$ cat config.mk
export PLATFORM = asap7
export DESIGN_NAME = spr_access_ctrl
export DESIGN_NICKNAME = d
export VERILOG_FILES = /design/src/rtl/spr_access_ctrl.sv
export SDC_FILE = /design/constraint.sdc
export NUM_CORES = 1
export LEC_CHECK = 0
export BUFFER_PORTS_ARGS = -buffer_cell BUFx4_ASAP7_75t_R
export CORE_UTILIZATION = 45
export CORNER = TC
export CTS_CLUSTER_DIAMETER = 20
export DETAILED_ROUTE_END_ITERATION = 6
export PLACE_DENSITY = 0.75
export SYNTH_ARGS = -nofsm -noshare
export SYNTH_HDL_FRONTEND = slang
export SYNTH_SLANG_ARGS = --single-unit
$ cat constraint.sdc
# times in ps, capacitances in fF
create_clock -name clk_i -period 380 [get_ports clk_i]
set_input_delay 76 -clock clk_i [delete_from_list [all_inputs] [get_ports clk_i]]
set_output_delay 76 -clock clk_i [all_outputs]
set_load 3 [all_outputs]
$ cat src/rtl/spr_access_ctrl.sv
// ---------------------------------------------------------------------------
// spr_access_ctrl
//
// Initiator-side controller for the special-purpose register (SPR) file.
// Takes mfspr/mtspr requests from the execute stage, decodes the swapped-half
// SPR field, checks legality and privilege, drives one write port and one
// read port of the SPR file, and returns read data or an exception code on a
// registered valid/ready response channel.
//
// Ports
//   clk_i          clock, rising edge
//   rst_i          synchronous active-high reset
//   req_valid_i    request present
//   req_ready_o    request accepted this cycle
//   req_wr_i       1 = mtspr, 0 = mfspr
//   req_sprn_i     raw instruction SPR field (halves swapped)
//   req_wdata_i    mtspr source data
//   req_pr_i       MSR[PR], 1 = user mode
//   req_tag_i      opaque tag echoed on the response
//   rsp_valid_o    response present
//   rsp_ready_i    consumer takes the response
//   rsp_rdata_o    SPR value read during EXEC (0 on exception)
//   rsp_tag_o      echoed tag
//   rsp_exc_o      00 ok, 01 illegal SPR, 10 privilege violation
//   spr_wr_o       SPR file write enable (EXEC only)
//   spr_waddr_o    decoded SPR number for the write
//   spr_wd_o       write data
//   spr_raddr_o    decoded SPR number for the read
//   spr_rd_i       combinational read data from the SPR file
//   exc_cnt_o      saturating count of responses with nonzero exception code
// ---------------------------------------------------------------------------
module spr_access_ctrl #(
    parameter int SPR_DEPTH = 10,
    parameter int SPR_WIDTH = 32,
    parameter int TAG_W     = 4
) (
    input  logic                 clk_i,
    input  logic                 rst_i,
    input  logic                 req_valid_i,
    output logic                 req_ready_o,
    input  logic                 req_wr_i,
    input  logic [SPR_DEPTH-1:0] req_sprn_i,
    input  logic [SPR_WIDTH-1:0] req_wdata_i,
    input  logic                 req_pr_i,
    input  logic [TAG_W-1:0]     req_tag_i,
    output logic                 rsp_valid_o,
    input  logic                 rsp_ready_i,
    output logic [SPR_WIDTH-1:0] rsp_rdata_o,
    output logic [TAG_W-1:0]     rsp_tag_o,
    output logic [1:0]           rsp_exc_o,
    output logic                 spr_wr_o,
    output logic [SPR_DEPTH-1:0] spr_waddr_o,
    output logic [SPR_WIDTH-1:0] spr_wd_o,
    output logic [SPR_DEPTH-1:0] spr_raddr_o,
    input  logic [SPR_WIDTH-1:0] spr_rd_i,
    output logic [7:0]           exc_cnt_o
);

    localparam int HALF = SPR_DEPTH / 2;

    localparam logic [1:0] EXC_OK      = 2'b00;
    localparam logic [1:0] EXC_ILLEGAL = 2'b01;
    localparam logic [1:0] EXC_PRIV    = 2'b10;

    // Architected SPR numbers that this file implements.
    localparam logic [SPR_DEPTH-1:0] SPRN_XER   = SPR_DEPTH'(10'd1);
    localparam logic [SPR_DEPTH-1:0] SPRN_LR    = SPR_DEPTH'(10'd8);
    localparam logic [SPR_DEPTH-1:0] SPRN_CTR   = SPR_DEPTH'(10'd9);
    localparam logic [SPR_DEPTH-1:0] SPRN_DEC   = SPR_DEPTH'(10'd22);
    localparam logic [SPR_DEPTH-1:0] SPRN_SRR0  = SPR_DEPTH'(10'd26);
    localparam logic [SPR_DEPTH-1:0] SPRN_SRR1  = SPR_DEPTH'(10'd27);
    localparam logic [SPR_DEPTH-1:0] SPRN_SPRG0 = SPR_DEPTH'(10'd272);
    localparam logic [SPR_DEPTH-1:0] SPRN_SPRG1 = SPR_DEPTH'(10'd273);
    localparam logic [SPR_DEPTH-1:0] SPRN_SPRG2 = SPR_DEPTH'(10'd274);
    localparam logic [SPR_DEPTH-1:0] SPRN_SPRG3 = SPR_DEPTH'(10'd275);
    localparam logic [SPR_DEPTH-1:0] SPRN_PVR   = SPR_DEPTH'(10'd287);

    typedef enum logic [1:0] {
        ST_IDLE = 2'b00,
        ST_EXEC = 2'b01,
        ST_RESP = 2'b10
    } state_e;

    // The instruction encodes the SPR number with its two halves swapped.
    function automatic logic [SPR_DEPTH-1:0] decode_sprn(input logic [SPR_DEPTH-1:0] f);
        return {f[HALF-1:0], f[SPR_DEPTH-1:HALF]};
    endfunction

    function automatic logic is_legal_sprn(input logic [SPR_DEPTH-1:0] n);
        logic legal;
        case (n)
            SPRN_XER, SPRN_LR, SPRN_CTR, SPRN_DEC,
            SPRN_SRR0, SPRN_SRR1,
            SPRN_SPRG0, SPRN_SPRG1, SPRN_SPRG2, SPRN_SPRG3,
            SPRN_PVR: legal = 1'b1;
            default:  legal = 1'b0;
        endcase
        return legal;
    endfunction

    // Exception priority: illegal number, then write to read-only PVR,
    // then privileged SPR (n[4] set) accessed from user mode.
    function automatic logic [1:0] calc_exc(input logic                 wr,
                                            input logic [SPR_DEPTH-1:0] n,
                                            input logic                 pr);
        logic [1:0] exc;
        if (!is_legal_sprn(n)) begin
            exc = EXC_ILLEGAL;
        end else if (wr && (n == SPRN_PVR)) begin
            exc = EXC_ILLEGAL;
        end else if (n[4] && pr) begin
            exc = EXC_PRIV;
        end else begin
            exc = EXC_OK;
        end
        return exc;
    endfunction

    state_e state_q, state_d;

    logic [TAG_W-1:0]     tag_q, tag_d;
    logic [1:0]           exc_q, exc_d;
    logic [SPR_DEPTH-1:0] raddr_q, raddr_d;
    logic [SPR_DEPTH-1:0] waddr_q, waddr_d;
    logic [SPR_WIDTH-1:0] wd_q, wd_d;
    logic                 spr_wr_q, spr_wr_d;
    logic                 rsp_valid_q, rsp_valid_d;
    logic [SPR_WIDTH-1:0] rsp_rdata_q, rsp_rdata_d;
    logic [TAG_W-1:0]     rsp_tag_q, rsp_tag_d;
    logic [1:0]           rsp_exc_q, rsp_exc_d;
    logic [7:0]           exc_cnt_q, exc_cnt_d;

    logic                 req_ready_s;
    logic                 rsp_hs_s;
    logic                 accept_s;
    logic [SPR_DEPTH-1:0] req_n_s;
    logic [1:0]           req_exc_s;

    assign req_n_s   = decode_sprn(req_sprn_i);
    assign req_exc_s = calc_exc(req_wr_i, req_n_s, req_pr_i);
    assign accept_s  = req_valid_i & req_ready_s;

    // Next-state logic and request/response handshake qualifiers.
    always_comb begin
        state_d     = state_q;
        req_ready_s = 1'b0;
        rsp_hs_s    = 1'b0;
        case (state_q)
            ST_IDLE: begin
                req_ready_s = 1'b1;
                if (req_valid_i) begin
                    state_d = ST_EXEC;
                end else begin
                    state_d = ST_IDLE;
                end
            end
            ST_EXEC: begin
                state_d = ST_RESP;
            end
            ST_RESP: begin
                // Completing the response frees the slot for a back-to-back request.
                if (rsp_ready_i) begin
                    req_ready_s = 1'b1;
                    rsp_hs_s    = 1'b1;
                    if (req_valid_i) begin
                        state_d = ST_EXEC;
                    end else begin
                        state_d = ST_IDLE;
                    end
                end else begin
                    state_d = ST_RESP;
                end
            end
            default: begin
                state_d = ST_IDLE;
            end
        endcase
    end

    // State register.
    always_ff @(posedge clk_i) begin
        if (rst_i) begin
            state_q <= ST_IDLE;
        end else begin
            state_q <= state_d;
        end
    end

    // Datapath next values: request latch, SPR port drive, response and counter.
    always_comb begin
        tag_d       = tag_q;
        exc_d       = exc_q;
        raddr_d     = raddr_q;
        waddr_d     = waddr_q;
        wd_d        = wd_q;
        spr_wr_d    = 1'b0;
        rsp_valid_d = rsp_valid_q;
        rsp_rdata_d = rsp_rdata_q;
        rsp_tag_d   = rsp_tag_q;
        rsp_exc_d   = rsp_exc_q;
        exc_cnt_d   = exc_cnt_q;

        // Addresses are loaded on acceptance so they are valid throughout
        // EXEC and then simply hold until the next request.
        if (accept_s) begin
            tag_d    = req_tag_i;
            exc_d    = req_exc_s;
            raddr_d  = req_n_s;
            waddr_d  = req_n_s;
            wd_d     = req_wdata_i;
            spr_wr_d = req_wr_i & (req_exc_s == EXC_OK);
        end else begin
            spr_wr_d = 1'b0;
        end

        // The read is combinational, so an mtspr returns the pre-write value.
        if (state_q == ST_EXEC) begin
            rsp_valid_d = 1'b1;
            rsp_tag_d   = tag_q;
            rsp_exc_d   = exc_q;
            if (exc_q == EXC_OK) begin
                rsp_rdata_d = spr_rd_i;
            end else begin
                rsp_rdata_d = {SPR_WIDTH{1'b0}};
            end
        end else if (rsp_hs_s) begin
            rsp_valid_d = 1'b0;
        end else begin
            rsp_valid_d = rsp_valid_q;
        end

        if (rsp_hs_s && (rsp_exc_q != EXC_OK) && (exc_cnt_q != 8'hFF)) begin
            exc_cnt_d = exc_cnt_q + 8'd1;
        end else begin
            exc_cnt_d = exc_cnt_q;
        end
    end

    // Datapath registers.
    always_ff @(posedge clk_i) begin
        if (rst_i) begin
            tag_q       <= {TAG_W{1'b0}};
            exc_q       <= EXC_OK;
            raddr_q     <= {SPR_DEPTH{1'b0}};
            waddr_q     <= {SPR_DEPTH{1'b0}};
            wd_q        <= {SPR_WIDTH{1'b0}};
            spr_wr_q    <= 1'b0;
            rsp_valid_q <= 1'b0;
            rsp_rdata_q <= {SPR_WIDTH{1'b0}};
            rsp_tag_q   <= {TAG_W{1'b0}};
            rsp_exc_q   <= EXC_OK;
            exc_cnt_q   <= 8'd0;
        end else begin
            tag_q       <= tag_d;
            exc_q       <= exc_d;
            raddr_q     <= raddr_d;
            waddr_q     <= waddr_d;
            wd_q        <= wd_d;
            spr_wr_q    <= spr_wr_d;
            rsp_valid_q <= rsp_valid_d;
            rsp_rdata_q <= rsp_rdata_d;
            rsp_tag_q   <= rsp_tag_d;
            rsp_exc_q   <= rsp_exc_d;
            exc_cnt_q   <= exc_cnt_d;
        end
    end

    // Reset asserted during EXEC must suppress the write in that very cycle.
    assign spr_wr_o    = spr_wr_q & ~rst_i;
    assign req_ready_o = req_ready_s & ~rst_i;

    assign spr_waddr_o = waddr_q;
    assign spr_raddr_o = raddr_q;
    assign spr_wd_o    = wd_q;
    assign rsp_valid_o = rsp_valid_q;
    assign rsp_rdata_o = rsp_rdata_q;
    assign rsp_tag_o   = rsp_tag_q;
    assign rsp_exc_o   = rsp_exc_q;
    assign exc_cnt_o   = exc_cnt_q;

endmodule

Word level (Yosys, flattened, before mapping)
Cells that the tools add are included.

Register bits: 98. Latch bits: 0. Memory bits (writable): 0. Bits in read-only memories: 0. Input bits: 84. Logic and storage cells: 56. Memories: 0.

$add $sub $neg: 1. $mul: 0. Div/mod/pow operators: 0. Order comparisons: 0. Equality and inequality tests: 14. Shifts and indexed selects: 0. Muxes and demuxes: 13. Bitwise operators: 6. Reduce and logical (&&, ||, !) cells: 11.

Operators by type and width (count): 10-bit by 9-bit == test with 1-bit output, second input constant (5); 32-bit two-way mux (1); 10-bit by 5-bit == test with 1-bit output, second input constant (3); 10-bit by 4-bit == test with 1-bit output, second input constant (2); 11-bit OR reduction (1); 10-bit by 1-bit == test with 1-bit output, second input constant (1); 8-bit by 1-bit adder with 8-bit output, second input constant (1); 2-bit two-way mux (4); 8-bit != test, second input constant (1); 2-bit zero test (3); 1-bit two-way mux (6); 2-bit one-hot mux with 3 select lines (1); 1-bit bitwise AND (4); 1-bit logical AND (4); 2-bit nonzero test (2); 2-bit by 1-bit == test with 1-bit output, second input constant (1); 2-bit == test, second input constant (1); 1-bit NOT (2); 1-bit one-hot mux with 2 select lines (1); 2-bit OR reduction (1).

Logic depth before layout (Yosys ltp)
Gate-level depths: netlist of run 1.

Word-level depth: 6. Gate-level depth with buffers: 6.

Least setup slack after synthesis of run 1
OpenSTA, ideal clock, no wires.

Path kind: input to output. From: input rst_i. To: output req_ready_o. Arrival time: 209.3 ps. Path slack: 94.7 ps. Stages on the path: 4. Buffers on the path: 2. Path through: BUFx2 -> INVx1 -> BUFx2 -> OA211x2.

Word-level cells in the longest chain between the ends: 2.

Ends and longest elaborated chain: start: declaration (line 38) `input logic rst_i,`; 1-bit NOT (line 270) `assign req_ready_o = req_ready_s & ~rst_i;`; 1-bit bitwise AND (line 270); end: declaration (line 40) `output logic req_ready_o,`.

Every way passes these cells.

Worst setup path in the final report of run 1
From: register state_q[0]. To: output req_ready_o.

Word-level cells in the longest chain between the ends: 3. Elaborated cells between the ends (all ways): 4. Classes of those cells: eq/ne (1); mux (1); bitwise (1); reduce/logical (1).

Ends and longest elaborated chain: start: declaration (line 119) `state_e state_q, state_d;`; start signal: assignment (line 185) `state_q <= state_d;`; 2-bit == test / 2-bit zero test (equally long branches) (line 148) `case (state_q)`; 1-bit one-hot mux with 2 select lines (*) (line 148); 1-bit bitwise AND (*) (line 270).

Mark *: on every way between the ends. The rest lies on a longest branch, timed or not.

==> results of run 1 <==
registers in the layout, indices dropped and copies added, names as in the netlist:
signal	count
rsp_rdata_o	32
spr_wd_o	32
spr_waddr_o	10
exc_cnt_o	8
rsp_tag_o	4
tag_q	4
exc_q	2
rsp_exc_o	2
state_q	2
rsp_valid_o	1
spr_wr_q	1
where the power goes:
part	total [uW]	internal [uW]	switching, uW
logic	156	88.9	67.1
registers	334	327	6.76
clock network	181	86.2	95.2
path summary, 6_finish.rpt:
kind,end,slack [ps]
hold reg to reg,exc_cnt_o[7],63
hold / removal,exc_cnt_o[7],31
setup / recovery,req_ready_o,84
setup reg to reg,rsp_rdata_o[24],91
cell families (layout without fill, tap and decap cells):
family / Yosys count / after routing / share of synthesized area
buffers and inverters: 138 / 301 / 0.1214
and+or+nand+nor: 129 / 129 / 0.1953
DFF: 98 / 98 / 0.4701
AOI/OAI and AO/OA: 107 / 107 / 0.2106
xor gates and xnor gates: 1 / 1 / 0.002639
placed cells by master, fill, tap and decap left out, types with 4 or more instances in the layout:
cell type    n
OA21x2       4
DFFHQNx1    98
OR2x2       41
OA211x2     56
AO22x1      32
AND3x1       6
AND2x2      37
NAND2x1     14
NOR2x1       8
INVx1       98
AO21x1       7
OR3x1        8
BUFx4      193
Yosys cell counts (all sizes together):
cell,n,share of area
AO22,32,0.069
AND2,37,0.053
AND5,4,0.011
AO32,2,0.0038
OR3,8,0.012
NAND2,14,0.020
INV,100,0.072
AND4,3,0.0050
AOI221,1,0.0034
OA211,56,0.11
AO21,7,0.010
XNOR2,1,0.0026
AO33,1,0.0024
BUF,38,0.049
NOR3,1,0.0026
OR2,42,0.061
DFFHQN,98,0.47
AOI21,1,0.0019
AND3,6,0.0086
OAI21,3,0.0058
NOR2,8,0.012
OR4,5,0.0091
OA21,4,0.0067
OR5,1,0.0019
through the flow:
stage               worst slack (ps)  std cells  power (uW)  area [sq um]  utilization
floorplan                      94.69        473       443.7         60.78            -
global placement               92.36        706       502.4         79.43       0.6061
detailed placement             90.60        706       503.9         79.43       0.6061
CTS                            81.41        720       676.1         81.21       0.6197
global route                   73.27        720       691.9         81.21       0.6197
finish                         83.53        720       671.5         81.21       0.6197
area by class of cell:
cell class / count / share of cell area
Multi-Input combinational cell: 237 / 0.3057
Clock inverter: 1 / 0.0008977
Tap cell: 84 / 0.03016
Clock buffer: 13 / 0.02101
Timing Repair Buffer: 187 / 0.2359
Inverter: 100 / 0.05440
Sequential cell: 98 / 0.3519
metal layers:
layer,up-vias,GRT usage,wire length [um],part of all wire
M7,-,0,0,0
M6,0,0,0,0
M5,0,0.05507,129,0.095
M4,120,0.03543,157,0.12
M3,307,0.1647,575,0.42
M2,2337,0.1950,501,0.37
M1,1852,-,-,-
worst max-delay path, cell delays in order (launching register included):
cell and delay [ps]:
DFFHQNx1 75, OA211x2 51, BUFx4 30
==> results_dict.tcl, run 1 <==
set metrics [dict create \
    port_buffers 184 \
    peakVddDrop_uv 3012 \
    syn_avg_cell_area_sq_um 0.1285 \
    antenna_cells 0 \
    ys_ff_latch 98 \
    clockBufferDepth 2 \
    drc_errors 0 \
    worstHoldPathType "input pin to register" \
    viasPerCell 6.411 \
    hpwl_mm 1.021 \
    cts_tree "done" \
    worstSetupPathType "register to output port" \
    finalClockSkew_ps 4.356 \
    num_rows 42 \
    tightest_slew_ps 195.7 \
    grt_max_degree 98 \
    globalRouteTotalUtil 0.09082 \
    p_leak_uw 0.07978 \
    drive_gt1_frac 0.5472 \
    rsz0062_at_grt "no" \
    synthesis.area_sq_um 60.78 \
    min_period_ps 296.5 \
    finalCritPeriodShare 0.7802 \
    cts-root-buf "BUFx4" \
    yosys.cell_types.count 30 \
    die_y_um 13.62 \
    overflow 0 \
    hold_start "rst_i" \
    fmax_ghz 3.373 \
    numCtsBuffers 9 \
    maxCapViolCount 0 \
    multiInputGateArea_sq_um 24.83 \
    cts.sinks 98 \
    crit_path_max_fanout 6 \
    ant_nets 0 \
    die_x_um 13.62 \
    io_pins 185 \
    synth_fp_nets 557 \
    maxSlewHeadroom 0.3883 \
    startpoint "state_q[0]" \
    num_vias 4616 \
    die_area_sq_um 185.6 \
    cp-start-kind "register" \
    clkTransAtPathRegs_ps 26 \
    wl_mm 1.364 \
    nets 717 \
    drt_pre_antenna_iters 4 \
    ctsHoldBuffers 0 \
    start_util 0.4638 \
    setup_tns_ps 0 \
    dr.first_iter.drc_count 118 \
    gp_congestion 0.5553 \
    insertion_delay_ps 66 \
    cp.arrival_ps 220 \
    worstPathRequired_ps 304 \
    layout.area.seq_sq_um 28.58 \
    reg2reg_from "state_q[0]" \
    hold_viol 0 \
    setup_viol 0 \
    syn_to_final_growth_pct 33.61 \
    drv_slew 0 \
    syn-instance-count 473 \
    num-fill-cells 738 \
    hold_path_depth 2 \
    wire_per_inst_um 1.894 \
    timing.hold.ws_ps 31.34 \
    h-tree-depth 3 \
    ctsResizeCount 0 \
    cellPowerDensity_mw_per_mm2 8269 \
    worstSetupEndpointType "output port" \
    status "completed" \
    grt_first_pass_wirelength_mm 2.129 \
    grt_pass1_vias 4526 \
    postCtsSetupRepairBufs 0 \
    yosys_warnings 1 \
    core_sq_um 131.0 \
    rr_worst_depth 4 \
    ys_seq_area_frac 0.4701 \
]
Note: power is estimated with default switching activity, not from simulation.
==> run 2: changes to the inputs <==
==> constraint.sdc (replaced) <==
# times in ps, capacitances in fF
create_clock -name clk_i -period 296 [get_ports clk_i]
set_input_delay 59.2 -clock clk_i [delete_from_list [all_inputs] [get_ports clk_i]]
set_output_delay 59.2 -clock clk_i [all_outputs]
set_load 3 [all_outputs]
==> results_dict.tcl, run 2 (synthesis results as in run 1) <==
set metrics [dict create \
    status "completed" \
    drive_gt1_frac 0.5521 \
    maxCapViolCount 0 \
    clockBufferDepth 2 \
    worstSetupPathType "register to output port" \
    multiInputGateArea_sq_um 24.83 \
    reg2reg_from "state_q[0]" \
    maxSlewHeadroom 0.7849 \
    cts.sinks 98 \
    worstPathRequired_ps 237 \
    cellPowerDensity_mw_per_mm2 10400 \
    crit_path_max_fanout 6 \
    finalCritPeriodShare 0.9483 \
    globalRouteTotalUtil 0.08865 \
    antenna_cells 0 \
    die_area_sq_um 185.6 \
    gp_congestion 0.5597 \
    ctsResizeCount 0 \
    path_delay_family "flip-flops" \
    overflow 0 \
    setup_viol 0 \
    nets 724 \
    clockPowerShare 0.257 \
    wl_m3_um 581 \
    grt_max_degree 59 \
    crit_path_end "req_ready_o" \
    num_rows 42 \
    min_period_ps 280.7 \
    insertion_delay_ps 64 \
    numCtsBuffers 9 \
    cts_tree "done" \
    startpoint "state_q[0]" \
    mostFrequentLayoutCells "193 x BUFx4, 98 x INVx1, 98 x DFFHQNx1, 56 x OA211x2, 41 x OR2x2" \
    r2r_slack_ps 41 \
    cts-root-buf "BUFx4" \
    num_vias 4624 \
    swShare 0.2550 \
    wire_per_inst_um 1.868 \
    fmax_ghz 3.562 \
    die_y_um 13.62 \
    p_switching_uw 216.8 \
    grt_first_pass_wirelength_mm 2.091 \
    ant_nets 0 \
    reg2reg_to "spr_wd_o[2]" \
    drv_slew 0 \
    num-fill-cells 733 \
    setup_tns_ps 0 \
    drt_pre_antenna_iters 3 \
    wl_m2_um 505 \
    hpwl_mm 1.036 \
    worstHoldPathType "input pin to register" \
    wl_mm 1.358 \
    worstSetupEndpointType "output port" \
    wl_m4_um 159 \
    die_x_um 13.62 \
    grt_pass1_vias 4437 \
    drc_errors 0 \
    h-tree-depth 3 \
    finalClockSkew_ps 3.915 \
    cp-start-kind "register" \
    worst_path_largest_cell_delay_ps 75 \
    cp_num_buf_inv 1 \
    power_frac_seq 0.505 \
    syn_to_final_growth_pct 34.56 \
    internal-power_uw 633.4 \
    timing.hold.ws_ps 13.78 \
    power_uw 850.3 \
    ctsHoldBuffers 0 \
    cp.arrival_ps 222 \
    final_common_cell "BUFx4" \
    p_leak_uw 0.08066 \
    viasPerCell 6.360 \
    start_util 0.4638 \
    cp.depth 2 \
    layout.area.seq_sq_um 28.58 \
    clkTransAtPathRegs_ps 27 \
    place_ws_ps 47.08 \
    peakVddDrop_uv 3942 \
    dr.first_iter.drc_count 77 \
    tightest_slew_ps 68.83 \
    postCtsSetupRepairBufs 0 \
    rr_worst_depth 4 \
    fin_ws_ps 15.29 \
    core_sq_um 131.0 \
    cp_cell_sequence "OA211x2 -> BUFx4" \
    slowest_stage "DFFHQNx1" \
    port_buffers 184 \
    power_frac_comb 0.239 \
    io_pins 185 \
    hold_viol 0 \
    rsz0062_at_grt "no" \
]
## run 2: layer usage
metal  vias to the layer above  global-route usage  share of wire
M2                        2348              0.1897           0.37
M6                           0                   0              0
M1                        1866                   -              -
M7                           -                   0              0
M4                         128             0.03980           0.12
M3                         282              0.1609           0.43
M5                           0             0.04867          0.082
## run 2: area by class of cell
| class | instances | share of cell area |
|---|---|---|
| Sequential cell | 98 | 0.3494 |
| Tap cell | 84 | 0.02995 |
| Inverter | 100 | 0.05401 |
| Clock buffer | 13 | 0.01907 |
| Clock inverter | 1 | 0.0008913 |
| Timing Repair Buffer | 194 | 0.2431 |
| Multi-Input combinational cell | 237 | 0.3036 |
## run 2: worst min path at each step
stage | start | endpoint | slack, ps | depth (start not counted)
detailed placement | exc_cnt_o[7] | exc_cnt_o[7] | 63 | 1
floorplan | exc_cnt_o[7] | exc_cnt_o[7] | 60 | 1
CTS | rst_i | exc_cnt_o[7] | 12 | 2
global placement | exc_cnt_o[7] | exc_cnt_o[7] | 62 | 1
finish | rst_i | exc_cnt_o[7] | 14 | 2
global route | rst_i | exc_cnt_o[7] | 9 | 2
## run 2: metrics by stage
stage | cell area, sq um | util | cells
CTS | 81.79 | 0.6242 | 727
floorplan | 60.78 | - | 473
detailed placement | 80.16 | 0.6117 | 713
global route | 81.79 | 0.6242 | 727
global placement | 80.16 | 0.6117 | 713
finish | 81.79 | 0.6242 | 727
## run 2: power groups by stage
stage          Clock (uW)  Sequential, uW  Combinational [uW]
4_1_cts               223             429                 205
3_5_place_dp            0             446                 204
3_3_place_gp            0             445                 202
6_report              218             429                 203
2_1_floorplan           0             444                 125
5_1_grt               234             430                 212
==> run 3: changes to the inputs <==
--- a/config.mk
+++ b/config.mk
@@ -6,11 +6,10 @@
 export NUM_CORES = 1
 export LEC_CHECK = 0
 export BUFFER_PORTS_ARGS = -buffer_cell BUFx4_ASAP7_75t_R
-export CORE_UTILIZATION = 45
+export CORE_UTILIZATION = 35
 export CORNER = TC
 export CTS_CLUSTER_DIAMETER = 20
 export DETAILED_ROUTE_END_ITERATION = 6
-export PLACE_DENSITY = 0.75
 export SYNTH_ARGS = -nofsm -noshare
 export SYNTH_HDL_FRONTEND = slang
 export SYNTH_SLANG_ARGS = --single-unit
==> results_dict.tcl, run 3 (synthesis results as in run 1) <==
set metrics [dict create \
    wl_m4_um 137 \
    postCtsSetupRepairBufs 0 \
    die_y_um 15.18 \
    finalCritPeriodShare 0.9528 \
    cp-start-kind "register" \
    finalClockSkew_ps 4.209 \
    num_vias 4633 \
    power_uw 935.8 \
    wl_m2_um 546 \
    startpoint "state_q[0]" \
    ctsHoldBuffers 0 \
    cp_num_buf_inv 1 \
    overflow 0 \
    core_sq_um 170.1 \
    reg2reg_from "state_q[0]" \
    rr_worst_depth 4 \
    cts.sinks 98 \
    tightest_slew_ps 104.5 \
    wl_mm 1.429 \
    status "completed" \
    syn_to_final_growth_pct 36.48 \
    setup_viol 0 \
    setup_tns_ps 0 \
    hold_start "rst_i" \
    cts-root-buf "BUFx4" \
    holdPathEnd "exc_cnt_o[7]" \
    viasPerCell 6.261 \
    worst_path_largest_cell_delay_ps 75 \
    crit_path_max_fanout 6 \
    hold_path_depth 2 \
    io_pins 185 \
    die_area_sq_um 230.4 \
    path_delay_family "flip-flops" \
    h-tree-depth 3 \
    drive_gt1_frac 0.5528 \
    final_common_cell "BUFx4" \
    worstHoldPathType "input pin to register" \
    dr.first_iter.drc_count 89 \
    port_buffers 184 \
    numCtsBuffers 9 \
    min_period_ps 282.0 \
    ant_nets 0 \
    clockBufferDepth 2 \
    peakVddDrop_uv 2999 \
    rsz0062_at_grt "no" \
    grt_pass1_vias 4607 \
    maxCapViolCount 0 \
    cp_cell_sequence "OA211x2 -> BUFx4" \
    drt_pre_antenna_iters 2 \
    worstPathRequired_ps 237 \
    wl_m3_um 628 \
    finish.utilization 0.4878 \
    mostFrequentLayoutCells "193 x BUFx4, 98 x INVx1, 98 x DFFHQNx1, 56 x OA211x2, 41 x OR2x2" \
    maxSlewHeadroom 0.6735 \
    worstSetupPathType "register to output port" \
    die_x_um 15.18 \
    gp_congestion 0.5494 \
    grt_first_pass_wirelength_mm 2.244 \
    drc_errors 0 \
    cp.arrival_ps 223 \
    drv_slew 0 \
    clkTransAtPathRegs_ps 29 \
    wire_per_inst_um 1.931 \
    grt_max_degree 50 \
    r2r_slack_ps 33 \
    ctsResizeCount 0 \
    start_util 0.3574 \
    fmax_ghz 3.546 \
    num_rows 48 \
    antenna_cells 0 \
    hold_viol 0 \
    cellPowerDensity_mw_per_mm2 11280 \
    slowest_stage "DFFHQNx1" \
    cts_tree "done" \
    reg2reg_to "spr_waddr_o[3]" \
    globalRouteTotalUtil 0.07655 \
    nets 723 \
    hpwl_mm 1.072 \
    insertion_delay_ps 66 \
    worstSetupEndpointType "output port" \
    p_leak_uw 0.08215 \
]
-- run 3: cell types whose count changed in the layout (fill, tap and decap cells not counted) --
cell    change
BUFx6f      -1
BUFx4f      -1
BUFx10      +1
BUFx2       +1
INVx3       -1
BUFx24      +2
-- run 3: report_power, final --
part	total [uW]	internal [uW]	switching [uW]	leakage [uW]
registers	428	420	8.34	0.0219
logic	203	116	87.3	0.0566
clock network	304	174	131	0.00363
total	936	709	227	0.0822
-- run 3: worst register-to-register path, stage by stage, from the launching register on --
cell	delay, ps
DFFHQNx1	75
OA211x2	68
BUFx6f	41
OR2x2	40
OA211x2	35
-- run 3: layout make-up --
type,instances,area (sq um)
Fill cell,900,87.10
Tap cell,96,2.799
Timing Repair Buffer,193,19.74
Sequential cell,98,28.58
Inverter,100,4.418
Multi-Input combinational cell,237,24.83
Clock buffer,16,2.595
-- run 3: worst max-delay path by stage --
stage,to,depth (start not counted)
final,req_ready_o,2
after global routing,req_ready_o,2
after CTS,req_ready_o,2
after detailed placement,spr_wd_o[0],4
after global placement,spr_wd_o[10],5
after floorplan,req_ready_o,4
-- run 3: through the flow --
stage	hold WS [ps]	instances	instance area, sq um	worst slack [ps]
6_report	12.21	740	82.96	13.98
5_1_grt	9.793	740	82.96	4.758
4_1_cts	11.07	740	82.96	10.49
3_5_place_dp	62.49	724	80.37	42.40
3_3_place_gp	62.58	724	80.37	44.29
2_1_floorplan	59.53	473	60.78	44.29
-- run 3: routing by layer --
| layer | part of all wire | GRT usage |
|---|---|---|
| M2 | 0.38 | 0.1639 |
| M3 | 0.44 | 0.1404 |
| M6 | 0 | 0 |
| M4 | 0.096 | 0.03053 |
| M5 | 0.080 | 0.04255 |
| M7 | 0 | 0 |
